### src/rtl/pipe_pkg.sv
// Shared pipeline-stage definitions: control-bundle field layout, per-boundary
// data widths and the MAIN entry update selector used by pipe_stage_buf.
package pipe_pkg;

   localparam int unsigned CTRL_W_DEF   = 8;

   // Control-bundle field offsets (bit positions inside ctrl)
   localparam int unsigned CTRL_WREG    = 0;
   localparam int unsigned CTRL_WMEM    = 1;
   localparam int unsigned CTRL_M2REG   = 2;
   localparam int unsigned CTRL_M2REG_W = 2;
   localparam int unsigned CTRL_MFHI    = 4;
   localparam int unsigned CTRL_MFLO    = 5;
   localparam int unsigned CTRL_RN      = 6;
   localparam int unsigned CTRL_RN_W    = 2;

   // Data-bundle widths per stage boundary
   localparam int unsigned IF_ID_DATA_W  = 64;
   localparam int unsigned ID_EX_DATA_W  = 96;
   localparam int unsigned EX_MEM_DATA_W = 64;
   localparam int unsigned MEM_WB_DATA_W = 64;

   typedef enum logic [1:0] {
      MAIN_HOLD,
      MAIN_FROM_IN,
      MAIN_FROM_SKID,
      MAIN_CLEAR
   } main_op_e;

endpackage

### src/rtl/pipe_entry_reg.sv
// One pipeline holding entry: valid + ctrl + data with load, clear and async reset.
// An invalid entry always holds ctrl = 0 so a bubble propagates as a NOP.
module pipe_entry_reg #(
   parameter int unsigned CTRL_W     = 8,
   parameter int unsigned DATA_W     = 64,
   parameter int unsigned CLEAR_DATA = 0
) (
   input  logic              clk,
   input  logic              clrn,
   input  logic              load,
   input  logic              clear,
   input  logic [CTRL_W-1:0] d_ctrl,
   input  logic [DATA_W-1:0] d_data,
   output logic              valid,
   output logic [CTRL_W-1:0] ctrl,
   output logic [DATA_W-1:0] data
);

   logic              valid_q, valid_d;
   logic [CTRL_W-1:0] ctrl_q, ctrl_d;
   logic [DATA_W-1:0] data_q, data_d;

   always_comb begin
      valid_d = valid_q;
      ctrl_d  = ctrl_q;
      data_d  = data_q;
      if (clear) begin
         valid_d = 1'b0;
         ctrl_d  = '0;
         if (CLEAR_DATA != 0) data_d = '0;
      end else if (load) begin
         valid_d = 1'b1;
         ctrl_d  = d_ctrl;
         data_d  = d_data;
      end
   end

   always_ff @(posedge clk or posedge clrn) begin
      if (clrn) begin
         valid_q <= 1'b0;
         ctrl_q  <= '0;
         data_q  <= '0;
      end else begin
         valid_q <= valid_d;
         ctrl_q  <= ctrl_d;
         data_q  <= data_d;
      end
   end

   assign valid = valid_q;
   assign ctrl  = ctrl_q;
   assign data  = data_q;

endmodule

### src/rtl/pipe_stage_buf.sv
// Elastic pipeline-stage register with valid/ready handshake, synchronous flush
// and optional 2-entry skid buffer giving a registered in_ready.
module pipe_stage_buf
   import pipe_pkg::*;
#(
   parameter int unsigned DATA_W     = EX_MEM_DATA_W,
   parameter int unsigned CTRL_W     = CTRL_W_DEF,
   parameter int unsigned SKID       = 1,
   parameter int unsigned CLEAR_DATA = 0
) (
   input  logic              clk,
   input  logic              clrn,
   input  logic              flush,
   input  logic              in_valid,
   output logic              in_ready,
   input  logic [CTRL_W-1:0] in_ctrl,
   input  logic [DATA_W-1:0] in_data,
   output logic              out_valid,
   input  logic              out_ready,
   output logic [CTRL_W-1:0] out_ctrl,
   output logic [DATA_W-1:0] out_data,
   output logic [1:0]        occupancy
);

   logic              main_v, skid_v;
   logic [CTRL_W-1:0] main_ctrl, skid_ctrl, main_ld_ctrl;
   logic [DATA_W-1:0] main_data, skid_data, main_ld_data;
   logic              accept, emit;
   logic              skid_load, skid_clear;
   main_op_e          main_op;

   // One decision tree serves both modes: with SKID=0 an accept always finds
   // MAIN free or emitting, so the skid-load branch is never taken.
   always_comb begin
      accept     = in_valid && in_ready;
      emit       = main_v && out_ready;
      main_op    = MAIN_HOLD;
      skid_load  = 1'b0;
      skid_clear = 1'b0;
      if (flush) begin
         main_op    = MAIN_CLEAR;
         skid_clear = 1'b1;
      end else if (emit && skid_v) begin
         main_op    = MAIN_FROM_SKID;
         skid_clear = 1'b1;
      end else if (accept && (!main_v || out_ready)) begin
         main_op    = MAIN_FROM_IN;
      end else if (accept) begin
         skid_load  = 1'b1;
      end else if (emit) begin
         main_op    = MAIN_CLEAR;
      end
   end

   assign main_ld_ctrl = (main_op == MAIN_FROM_SKID) ? skid_ctrl : in_ctrl;
   assign main_ld_data = (main_op == MAIN_FROM_SKID) ? skid_data : in_data;

   pipe_entry_reg #(
      .CTRL_W     (CTRL_W),
      .DATA_W     (DATA_W),
      .CLEAR_DATA (CLEAR_DATA)
   ) u_main (
      .clk    (clk),
      .clrn   (clrn),
      .load   ((main_op == MAIN_FROM_IN) || (main_op == MAIN_FROM_SKID)),
      .clear  (main_op == MAIN_CLEAR),
      .d_ctrl (main_ld_ctrl),
      .d_data (main_ld_data),
      .valid  (main_v),
      .ctrl   (main_ctrl),
      .data   (main_data)
   );

   generate
      if (SKID != 0) begin : g_skid
         pipe_entry_reg #(
            .CTRL_W     (CTRL_W),
            .DATA_W     (DATA_W),
            .CLEAR_DATA (CLEAR_DATA)
         ) u_skid (
            .clk    (clk),
            .clrn   (clrn),
            .load   (skid_load),
            .clear  (skid_clear),
            .d_ctrl (in_ctrl),
            .d_data (in_data),
            .valid  (skid_v),
            .ctrl   (skid_ctrl),
            .data   (skid_data)
         );
         assign in_ready = !skid_v;
      end else begin : g_noskid
         assign skid_v    = 1'b0;
         assign skid_ctrl = '0;
         assign skid_data = '0;
         assign in_ready  = !main_v || out_ready;
      end
   endgenerate

   assign out_valid = main_v;
   assign out_ctrl  = main_ctrl;
   assign out_data  = main_data;
   assign occupancy = {1'b0, main_v} + {1'b0, skid_v};

endmodule

### config.mk
export PLATFORM = asap7
export DESIGN_NAME = pipe_stage_buf
export DESIGN_NICKNAME = d
export VERILOG_FILES = /design/src/rtl/pipe_pkg.sv /design/src/rtl/pipe_entry_reg.sv /design/src/rtl/pipe_stage_buf.sv
export SDC_FILE = /design/constraint.sdc
export NUM_CORES = 1
export LEC_CHECK = 0
export ABC_CLOCK_PERIOD_IN_PS = 500
export BUFFER_PORTS_ARGS = -buffer_cell BUFx2_ASAP7_75t_R
export CAP_MARGIN = 5
export CORE_ASPECT_RATIO = 0.75
export CORE_MARGIN = 1
export CORE_UTILIZATION = 50
export CORNER = TC
export CTS_BUF_LIST = BUFx2_ASAP7_75t_R
export DETAILED_ROUTE_END_ITERATION = 10
export PLACE_DENSITY = 0.74
export SYNTH_ARGS = -nofsm -noshare
export SYNTH_HDL_FRONTEND = slang
export SYNTH_HIERARCHICAL = 1
export SYNTH_MINIMUM_KEEP_SIZE = 0
export SYNTH_SLANG_ARGS = --single-unit
### constraint.sdc
# times in ps, capacitances in fF
create_clock -name clk -period 500 [get_ports clk]
set_input_delay 0 -clock clk [delete_from_list [all_inputs] [get_ports clk]]
set_output_delay 0 -clock clk [all_outputs]
set_load 5 [all_outputs]
Word-level counts from Yosys, hierarchy flattened

Cells that the tools add are included.

Register bits: 146
Input bits: 77
Output and inout bits: 76

$add $sub $neg: 1
Equal/unequal tests: 3
Multiplexer cells: 21
Bitwise logic cells: 2
Reductions and logical operators: 12

Operator list:

| kind               | count |
|---|---|
| $mux 64            | 1 |
| $mux 8             | 5 |
| $mux 1             | 10 |
| $mux 2             | 5 |
| $eq 2x2->1 const B | 2 |
| $logic_and 1x1->1  | 4 |
| $reduce_and 2->1   | 2 |
| $reduce_bool 2->1  | 2 |
| $add 1x1->2        | 1 |
| $eq 2x1->1 const B | 1 |
| $logic_not 1->1    | 2 |
| $logic_or 1x1->1   | 2 |
| $not 1->1          | 2 |

Logic depth before layout (Yosys ltp)

Gate-level depths: netlist of the first run.

Depth in word-level cells: 10
Gate-level depth with buffers: 9
Depth with buffers taken out: 7

By module

Netlist of the first run, hierarchy kept.

By module, submodules not included:

| module         | instances | cells an instance | area an instance (µm²) |
|---|---|---|---|
| pipe_entry_reg | 2         | 317               | 47.618 |
| pipe_stage_buf | 1         | 181               | 18.123 |

Worst setup path after synthesis of the first run

OpenSTA, ideal clock, no wires.

Kind: reg-to-reg
Start: register u_main.valid_q (netlist: u_main/valid)
End: register g_skid.u_skid.data_q[0] (netlist: g_skid.u_skid/data[0])
Setup time: 18.8 ps
Arrival: 301.8 ps
Data required time: 481.2 ps
Slack: 179.5 ps
Cell stages (with the launch flop): 10
Buffers on the path: 3
Period minus slack after synthesis: 320.5 ps
Cell sequence: DFFASRHQNx1 INVx1 AND3x4 BUFx12f BUFx6f OR2x2 INVx4 AND2x6 BUFx6f OA21x2

Elaborated cells between the ends (all ways): 12
Those cells by class: 5 x mux; 1 x bitwise; 6 x reduce/logical

RTL lines:

| what                       | RTL line             | text |
|---|---|---|
| from (decl)                | pipe_entry_reg.sv:19 | `logic valid_q, valid_d;` |
| from (signal assigned)     | pipe_entry_reg.sv:44 | `valid_q <= valid_d;` |
| $logic_and 1x1->1          | pipe_stage_buf.sv:36 | `emit = main_v && out_ready;` |
| $logic_and 1x1->1          | pipe_stage_buf.sv:43 | `end else if (emit && skid_v) begin` |
| $mux 1                     | pipe_stage_buf.sv:43 |  |
| $mux 1                     | pipe_stage_buf.sv:40 | `if (flush) begin` |
| named net skid_clear       | pipe_stage_buf.sv:29 | `logic skid_load, skid_clear;` |
| $not 1->1 (no line)        | -                    |  |
| $reduce_and 2->1 (no line) | -                    |  |
| to (signal assigned)       | pipe_entry_reg.sv:46 | `data_q <= data_d;` |
| to (decl)                  | pipe_entry_reg.sv:21 | `logic [DATA_W-1:0] data_q, data_d;` |

The timed path passes the listed nets, and every way through them passes these cells.
A chain may end at the register's enable or synchronous reset.

Worst setup path after layout of the first run

Start: register u_main.valid_q (netlist: u_main/valid)
End: register g_skid.u_skid.data_q[39] (netlist: g_skid.u_skid/data[39])

The elaborated chain is that of the path after synthesis.

==> parameters.txt, run 1 <==
Parameter                              Value

Routing
  Number of vias after detailed routing ... 9752
  Initial DRC count ... 205
  DRT antenna net count ... 0
  DRC violation count after routing ... 0
  Vias per std cell ... 6.54
  Total Wirelength ... 2690 um
  Average routed wire per standard cell ... 1.80 um
  TritonRoute pass-1 iters ... 4

Floorplanning
  Die boundary height ... 15.0 um
  Starting utilization of the core area ... 0.505
  Num rows ... 48
  Core Area ... 225 um2
  Num ports ... 153
  Total Die Area ... 292 um2
  Die width ... 19.4 um

GRT
  Routing layer with the top usage in global route ... M2
  M3 usage in global routing ... 0.221
  Overflow left after global routing ... 0
  Maximum number of pins on one net before global-route repair ... 81
  GR Layer Usage M2 ... 0.251
  Overall Global Routing Usage ... 0.109
  GRT M4 Usage ... 0.0341
  Wire length of the first global-routing pass ... 4160 um
  Number of global-route vias before repair ... 8676

Place
  HPWL reported at the end of detailed placement ... 1530 um
  Final GP Congestion ... 0.546
  Count of input and output buffers ... 152

Clock network
  TritonCTS clock tree ... done
  Cell at the root of the clock tree ... BUFx2
  H-Tree Depth ... 4
  Number of buffers created by CTS ... 17
  PostCTS Resize Cnt ... 0
  Hold-fix buffer count after cts ... 239
  Clock-pin slew on the worst setup and hold paths ... 41 ps
  Clock buffer depth ... 2
  Clock insertion delay at the later pin of the skew report ... 83 ps
  # Post-CTS Setup Buffers ... 0
  Num Clock Sinks ... 146

Synth
  Post-synthesis simple-gate area fraction ... 0.177
  Adder-Cell Fraction of Synth Area ... 0
  Yosys warning count ... 34
  Number of distinct library cell variants in the gate-level netlist after synthesis ... 27
  Compound-cell area share of the yosys netlist ... 0.200
  Dominant combinational cell family by area after synthesis ... compound AO/OA/AOI/OAI gates
  Netlist area before placement ... 113 um2
  Number of flip-flops and latches in the synthesized netlist ... 146
  Sequential area share after synthesis ... 0.488
  Post-synthesis share of cell area spent on xor and xnor gates ... 0.00141
  Cells after synthesis ... 815
  Synthesized area per cell ... 0.139 um2

Setup path
  Crit Path Category ... reg -> reg
  Required time at the worst-slack endpoint ... 568 ps
  Largest driver fanout on the critical path ... 45
  Nature of the critical path endpoint ... flip-flop
  Critical Path Source Type ... flip-flop
  Crit path arrival time ... 513 ps

Power
  Sw Share ... 0.362
  Internal power contribution ... 0.626 mW
  Combinational fraction of design power ... 0.384
  Max IR drop VDD ... 2.04 mV
  Cell leakage power ... 113 nW
  Overall Power ... 0.981 mW
  Clock share of power ... 0.185
  Cell Pwr Density ... 6480 nW/um2
  Net switching component of the power ... 0.355 mW
  Relative contribution of sequential cells to total power ... 0.431

Timing
  Final setup skew ... 6.93 ps
  Fraction of the cycle the final worst path needs ... 0.890
  Rel. slew slack ... 0.276
  Min cycle time layout ... 445 ps
  Final slew viol count ... 0
  Setup tns final ... 0 ps
  F_max ... 2250 MHz
  Final Hold Fails ... 0
  Tightest hold margin ... 2.60 ps
  Setup repair after global routing missed its margin ... no
  Worst-Margin Slew ... 232 ps
  Total of endpoints with negative setup slack in the final report ... 0

Layout
  Count of nets after finishing ... 1460
  Most frequent cells in the layout ... BUFx2, INVx1, DFFASRHQNx1, TIEHIx1, OA21x2
  Inserted Diodes ... 0
  Most common cell after layout, fill and taps aside ... BUFx2
  Share of layout cells above drive strength 1 ... 0.526
  P&R area growth vs syn ... 33.5%

Run
  Max-cap violations ... 0

Outcome
  Run status ... finished clean

Hold path
  Worst hold path type ... in -> async
-- state kept, by name, summed over array words and instances, names as in the netlist --
signal	cells
u_main/ctrl	8
u_main/valid	1
g_skid.u_skid/ctrl	8
u_main/data	64
g_skid.u_skid/data	64
g_skid.u_skid/valid	1
-- cells by family (layout without fill, tap and decap cells) --
| kind of cell | after synthesis | after routing |
|---|---|---|
| AOI/OAI and AO/OA | 220 | 220 |
| xor gates and xnor gates | 1 | 1 |
| and+or+nand+nor | 225 | 225 |
| buffers and inverters | 221 | 658 |
| other | 2 | 146 |
| DFF | 146 | 146 |
-- path summary, 6_finish.rpt --
check | start | end | cells after the start | slack, ps
min | clrn | u_main/data[25] | 5 | 3
max | u_main/valid | g_skid.u_skid/data[39] | 8 | 55
max in group asynchronous | clrn | u_main/data[43] | 6 | 367
min in group clk | in_data[61] | g_skid.u_skid/data[61] | 6 | 5
max reg2reg | u_main/valid | g_skid.u_skid/data[39] | 8 | 55
min reg2reg | u_main/data[31] | u_main/data[31] | 2 | 69
-- stage by stage --
stage	cell area, um2	std cells	util	worst slack (ps)
finish	151	1492	0.674	55.2
global route	151	1492	0.674	39.9
CTS	146	1420	0.650	73.4
detailed placement	126	1149	0.562	113
global placement	126	1149	0.562	118
floorplan	120	959	-	179
-- per-layer routing --
metal,routed length [um],vias up
M1,-,3667
M2,966,5227
M3,1310,764
M4,332,94
M5,79,0
M6,0,0
M7,0,-
-- layout make-up --
type / count / area, um2
clock inverters: 14 / 1.12
inverters: 156 / 7.04
well taps: 96 / 2.80
flip-flops and latches: 146 / 55.3
clock buffers: 18 / 1.31
tie cells: 146 / 6.39
multi-input cells: 446 / 43.0
fillers: 1167 / 73.3
repair buffers: 470 / 34.4
-- synth_stat cells, drive strengths merged --
library cell	n	area share
OR2	2	0.0015
INV	156	0.062
OR3	128	0.099
OA21	130	0.12
AND4	1	0.0010
DFFASRHQN	146	0.49
AND5	1	0.0010
AND2	3	0.0039
OA211	17	0.017
TIEHI	2	0.00077
NAND2	17	0.014
AO21	72	0.064
BUF	65	0.070
AND3	73	0.057
XOR2	1	0.0014
AOI22	1	0.0013
-- power groups by stage --
stage	combinational (mW)	clock [mW]	sequential [mW]
finish	0.377	0.181	0.423
global route	0.393	0.192	0.426
CTS	0.363	0.182	0.423
detailed placement	0.317	0	0.433
global placement	0.315	0	0.432
floorplan	0.252	0	0.431
-- critical path, stage by stage, from the launching register on --
cell,delay [ps]
DFFASRHQNx1,62
INVx1,38
AND3x4,69
OR2x2,67
BUFx3,68
OR3x1,33
BUFx2,18
OA21x2,20
BUFx2,18
Note: power is estimated with default switching activity, not from simulation.
==> run 2: changes to the inputs <==
Settings changed: ABC_AREA set to 1, ABC_CLOCK_PERIOD_IN_PS 500 to 560, PLACE_DENSITY 0.74 to 0.72.
Clock period 500 ps to 560 ps, I/O delays scaled along.
==> run 2 against run 1 <==
  * Critical endpoint is now u_main/ctrl[6]
  * Setup slack improved by 45 ps
  * Via count rose by 17%
  * First-iteration DRC count fell by 19%
  * Register-to-register slack improved by 45 ps
  * Area after synthesis rose by 46%
  * Non-clock buffer count rose by 112
  * Routed wire length rose by 25%
  * Count of clock-buffer cells in the layout rose by 1
  * Sequential share of layout area fell by 9.6 points
  * Combinational power rose by 83%
==> parameters.txt, run 2 <==
Parameter                              Value

Setup path
  Crit Path Category ... reg -> reg
  Peak per-stage delay on the critical path ... 86 ps
  Combined buffer and inverter count along the critical path ... 3
  Crit path arrival time ... 543 ps
  Required time at the worst-slack endpoint ... 644 ps
  Critical path cell sequence ... INVx1 > NAND2x2 > NOR2x2 > AND2x4 > INVx1 > NAND2x1 > BUFx6f > NOR2x2 > NAND2x1 > NAND2x2
  Cell class contributing the biggest share of worst-path delay ... simple AND/OR/NAND/NOR gates
  Slowest cell on the critical path ... BUFx6f
  Critical Path Source Type ... flip-flop
  Nature of the critical path endpoint ... flip-flop
  Largest driver fanout on the critical path ... 74

Timing
  Final Hold Fails ... 0
  Setup tns final ... 0 ps
  Final setup skew ... 8.34 ps
  Min cycle time layout ... 459 ps
  F_max ... 2180 MHz
  Total of endpoints with negative setup slack in the final report ... 0
  Fraction of the cycle the final worst path needs ... 0.820
  Final slew viol count ... 0
  Setup repair after global routing missed its margin ... no
  Rel. slew slack ... 0.200
  Worst-Margin Slew ... 256 ps

Routing
  M3 WL ... 1770 um
  Initial DRC count ... 166
  DRC violation count after routing ... 0
  TritonRoute pass-1 iters ... 4
  Post-route M2 wirelength ... 1220 um
  Vias per std cell ... 6.19
  DRT antenna net count ... 0
  M4 Wirelength ... 271 um
  Number of vias after detailed routing ... 11400
  Total Wirelength ... 3350 um
  Average routed wire per standard cell ... 1.82 um

Hold path
  Worst hold path type ... in -> reg

Synth
  Top_reg_cell synth ... DFFASRHQNx1
  Netlist area before placement ... 165 um2
  Sequential area share after synthesis ... 0.335
  Synth area leader ... DFFASRHQNx1
  Most used standard cell by instance count after synthesis ... INVx1
  Number of flip-flops and latches in the synthesized netlist ... 146
  Area fraction of the dominant cell type after synthesis ... 0.335
  Async set-reset flop share out of synthesis ... 1.00
  Number of distinct library cell variants in the gate-level netlist after synthesis ... 25
  Leading cell types by total area after synthesis ... DFFASRHQNx1, NAND2x2, AOI21x1
  Most common library cells after synthesis ... INVx1, DFFASRHQNx1, AOI21x1, NAND2x2, OAI21x1
  Synthesized area per cell ... 0.157 um2
  Yosys warning count ... 34
  Cells after synthesis ... 1055

Place
  Count of input and output buffers ... 152
  DP Area ... 173 um2
  HPWL reported at the end of detailed placement ... 2000 um
  Final GP Congestion ... 0.528

GRT
  Wire length of the first global-routing pass ... 5390 um
  Overall Global Routing Usage ... 0.101
  Maximum number of pins on one net before global-route repair ... 75
  Number of global-route vias before repair ... 10700
  Overflow left after global routing ... 0

Layout
  Fill cell instance count of the final layout ... 1601
  Most common cell after layout, fill and taps aside ... BUFx2
  Most frequent cells in the layout ... BUFx2, INVx1, DFFASRHQNx1, TIEHIx1, AOI21x1
  Count of nets after finishing ... 1794
  P&R area growth vs syn ... 24.4%
  Inserted Diodes ... 0
  Share of layout cells above drive strength 1 ... 0.469
  Post-route design area ... 205 um2

Clock network
  Clock buffer depth ... 2
  Num Clock Sinks ... 146
  Clock insertion delay at the later pin of the skew report ... 87 ps
  Cell at the root of the clock tree ... BUFx2
  Number of buffers created by CTS ... 17
  Clock-pin slew on the worst setup and hold paths ... 43 ps
  H-Tree Depth ... 4
  TritonCTS clock tree ... done

Power
  Cell leakage power ... 138 nW
  Cell Pwr Density ... 6190 nW/um2
  Max IR drop VDD ... 2.20 mV

Floorplanning
  Die width ... 23.0 um
  Total Die Area ... 408 um2
  Num rows ... 58
  Starting utilization of the core area ... 0.503
  Die boundary height ... 17.7 um
  Num ports ... 153
  Core Area ... 328 um2

Run
  Max-cap violations ... 0

Outcome
  Run status ... finished clean
-- run 2: changes by cell type after synthesis, sizes merged, moves of 128 or more --
cell   change
OR3      -128
NAND3    +144
NAND2    +146
OA21     -128
AOI21    +145
OAI21    +130
-- run 2: cell type report --
| type | count | area [um2] | share of cell area |
|---|---|---|---|
| well taps | 116 | 3.38 | 0.0165 |
| inverters | 228 | 10.3 | 0.0502 |
| flip-flops and latches | 146 | 55.3 | 0.269 |
| repair buffers | 582 | 43.1 | 0.210 |
| multi-input cells | 596 | 84.4 | 0.411 |
| clock inverters | 13 | 1.09 | 0.00532 |
| tie cells | 146 | 6.39 | 0.0311 |
| clock buffers | 19 | 1.39 | 0.00674 |
-- run 2: per-stage QoR --
stage | power [mW] | std cells | hold WS, ps | utilization | worst slack, ps
after global placement | 1.02 | 1398 | 30.9 | 0.526 | 113
after floorplan | 0.958 | 1199 | 7.67 | - | 213
after detailed placement | 1.03 | 1398 | 31.8 | 0.526 | 110
after global routing | 1.32 | 1846 | 0.239 | 0.626 | 79.6
after CTS | 1.26 | 1718 | -59.5 | 0.598 | 99.8
final | 1.27 | 1846 | 5.60 | 0.626 | 101
-- run 2: where the power goes --
group          internal [mW]  switching [mW]
registers              0.385          0.0260
clock network         0.0447           0.124
logic                  0.258           0.433
-- run 2: logic make-up (layout without fill, tap and decap cells) --
logic type,Yosys count,in the layout,synth area share
DFF,146,146,0.335
buffers and inverters,311,842,0.154
and+or+nand+nor,317,317,0.314
AOI/OAI and AO/OA,278,278,0.196
xor gates and xnor gates,1,1,0.000971
other,2,146,0.000530
-- run 2: routing by layer --
layer | global-route usage | share of wire | up-vias
M1 | - | - | 4431
M2 | 0.233 | 0.36 | 6265
M3 | 0.216 | 0.53 | 602
M4 | 0.0218 | 0.081 | 125
M5 | 0.0213 | 0.027 | 0
M6 | 0 | 0 | 0
M7 | 0 | 0 | -
-- run 2: worst reg2reg max path, stage delays in order (launching register included) --
cell	delay, ps
DFFASRHQNx1	63
INVx1	39
NAND2x2	21
NOR2x2	16
AND2x4	46
INVx1	21
NAND2x1	28
BUFx6f	86
NOR2x2	89
NAND2x1	36
NAND2x2	11
-- run 2: repair_timing --
action	in CTS	in global routing
endpoints found under the hold margin	221	221
setup buffers	0	0
hold buffers	288	128
gates resized for setup	0	0
-- run 2: final timing paths --
check | startpoint | endpoint | slack (ps) | depth (start not counted)
setup / recovery | u_main/valid | u_main/ctrl[6] | 101 | 10
hold / removal | in_data[27] | u_main/data[27] | 6 | 8
setup reg to reg | u_main/valid | u_main/ctrl[6] | 101 | 10
hold reg to reg | u_main/data[14] | u_main/data[14] | 64 | 3
max in group asynchronous | clrn | g_skid.u_skid/data[53] | 396 | 7
min in group asynchronous | clrn | g_skid.u_skid/data[4] | 16 | 6
==> run 3: changes to the inputs <==
Settings changed: ABC_CLOCK_PERIOD_IN_PS 560 to 380, PLACE_DENSITY 0.72 to 0.74.
Clock period 560 ps to 380 ps, I/O delays scaled along.
==> run 3 against run 2 <==
  * Core utilization increased by 1.5 points
  * Count of clock-buffer cells in the layout decreased by 2
  * Clock power increased by 53%
  * Largest cell class unchanged
  * Via count increased by 2.9%
  * First-iteration DRC count increased by 22%
  * Global-route usage increased by 0.13 points
  * Register-to-register slack got worse by 81 ps
==> parameters.txt, run 3 (synthesis results as in run 2) <==
Parameter                              Value

Setup path
  Slowest cell on the critical path ... DFFASRHQNx1
  Largest driver fanout on the critical path ... 30
  Cell repeated most along the worst path ... NAND2x1
  Critical Path Source Type ... flip-flop
  Required time at the worst-slack endpoint ... 466 ps
  Cell class contributing the biggest share of worst-path delay ... buffers and inverters
  Setup slack of the most critical reg-to-reg path ... 19 ps
  Crit Path Category ... reg -> reg
  Critical path cell sequence ... INVx1 > INVx4 > NAND2x1 > NOR2x1 > OAI21x1 > NAND2x1 > BUFx3 > BUFx10 > NAND3x1 > NAND2x2 > BUFx2
  Peak per-stage delay on the critical path ... 65 ps
  Combined buffer and inverter count along the critical path ... 5
  Crit path arrival time ... 447 ps
  Nature of the critical path endpoint ... flip-flop

Timing
  Total of endpoints with negative setup slack in the final report ... 0
  Worst-Margin Slew ... 220 ps
  Final critical-path setup slack ... 19.2 ps
  Fraction of the cycle the final worst path needs ... 0.949
  Final setup skew ... 8.00 ps
  Tightest hold margin ... 5.15 ps
  Min cycle time layout ... 361 ps
  Setup repair after global routing missed its margin ... no
  Setup tns final ... 0 ps
  Final Hold Fails ... 0
  Final slew viol count ... 0
  Rel. slew slack ... 0.312
  F_max ... 2770 MHz

Place
  HPWL reported at the end of detailed placement ... 2130 um
  Final GP Congestion ... 0.535
  Count of input and output buffers ... 152
  Setup Slack @ Placement ... 29.3 ps
  DP Area ... 175 um2
  Number of placed instances with taps included ... 1414

GRT
  Overall Global Routing Usage ... 0.102
  Wire length of the first global-routing pass ... 5430 um
  Maximum number of pins on one net before global-route repair ... 75
  Number of global-route vias before repair ... 10700
  Overflow left after global routing ... 0

Layout
  Count of nets after finishing ... 1836
  Most common cell after layout, fill and taps aside ... BUFx2
  Inserted Diodes ... 0
  Post-route design area ... 210 um2
  Share of layout cells above drive strength 1 ... 0.481
  Final standard cell utilization of the core ... 0.641
  Number of standard cells in the final layout excluding fillers ... 1888
  P&R area growth vs syn ... 27.3%
  Most frequent cells in the layout ... BUFx2, INVx1, DFFASRHQNx1, TIEHIx1, AOI21x1

Outcome
  Run status ... finished clean

Clock network
  Cell at the root of the clock tree ... BUFx2
  Num Clock Sinks ... 146
  Clock-pin slew on the worst setup and hold paths ... 43 ps
  Clock insertion delay at the later pin of the skew report ... 89 ps
  TritonCTS clock tree ... done
  H-Tree Depth ... 4
  # Post-CTS Setup Buffers ... 0
  Clock buffer depth ... 2
  Number of buffers created by CTS ... 17

Routing
  Vias per std cell ... 6.23
  Total Wirelength ... 3480 um
  DRC violation count after routing ... 0
  Post-route M2 wirelength ... 1270 um
  M4 Wirelength ... 270 um
  TritonRoute pass-1 iters ... 3
  DRT antenna net count ... 0
  Average routed wire per standard cell ... 1.84 um
  Initial DRC count ... 203
  Number of vias after detailed routing ... 11800
  M3 WL ... 1840 um

Power
  Cell Pwr Density ... 9040 nW/um2
  Cell leakage power ... 146 nW
  Overall Power ... 1.90 mW
  Max IR drop VDD ... 3.45 mV

Floorplanning
  Starting utilization of the core area ... 0.503
  Core Area ... 328 um2
  Num rows ... 58
  Die width ... 23.0 um
  Num ports ... 153
  Die boundary height ... 17.7 um
  Total Die Area ... 408 um2

Run
  Max-cap violations ... 0

Hold path
  Worst hold path type ... in -> reg
[run 3: changes by cell type in the layout (fill, tap and decap cells not counted)]
cell	delta
INVx5	+1
INVx4	+1
BUFx6f	+11
BUFx2	+24
BUFx24	+1
BUFx10	+4
INVx2	-2
INVx3	+1
INVx6	+1
[run 3: routing by layer]
metal,up-vias,part of all wire,track usage
M7,-,0,0
M4,115,0.078,0.0211
M3,598,0.53,0.216
M1,4514,-,-
M5,0,0.025,0.0205
M2,6529,0.37,0.241
M6,0,0,0
[run 3: area by class of cell]
type	instances	area, um2
fill	1661	118
multi-input combinational	596	84.4
sequential	146	55.3
timing repair buffer	624	47.9
inverter	228	10.3
tie	146	6.39
tap	116	3.38
clock inverter	15	1.36
clock buffer	17	1.24
[run 3: repair_timing]
action / CTS / global route
endpoints found under the hold margin: 224 / 222
hold buffers: 290 / 152
gates resized for setup: 0 / 0
[run 3: final timing paths]
path | cells after the start | end | start
worst min-delay path | 8 | u_main/data[25] | in_data[25]
min in group asynchronous | 8 | g_skid.u_skid/data[5] | clrn
max in group asynchronous | 8 | u_main/data[29] | clrn
worst min register to register | 3 | u_main/data[37] | u_main/data[37]
worst max register to register | 11 | u_main/data[17] | g_skid.u_skid/valid
worst max-delay path | 11 | u_main/data[17] | g_skid.u_skid/valid
[run 3: worst min-delay path, stage by stage]
cell and delay (ps):
BUFx2 15, BUFx2 18, BUFx2 18, BUFx2 21
AOI21x1 9, AOI21x1 9, NAND3x1 16, NAND2x2 8
[run 3: power breakdown]
part           total, mW  switching, mW  internal (mW)
combinational       1.04          0.642          0.395
sequential         0.605         0.0379          0.567
clock              0.259          0.193         0.0657
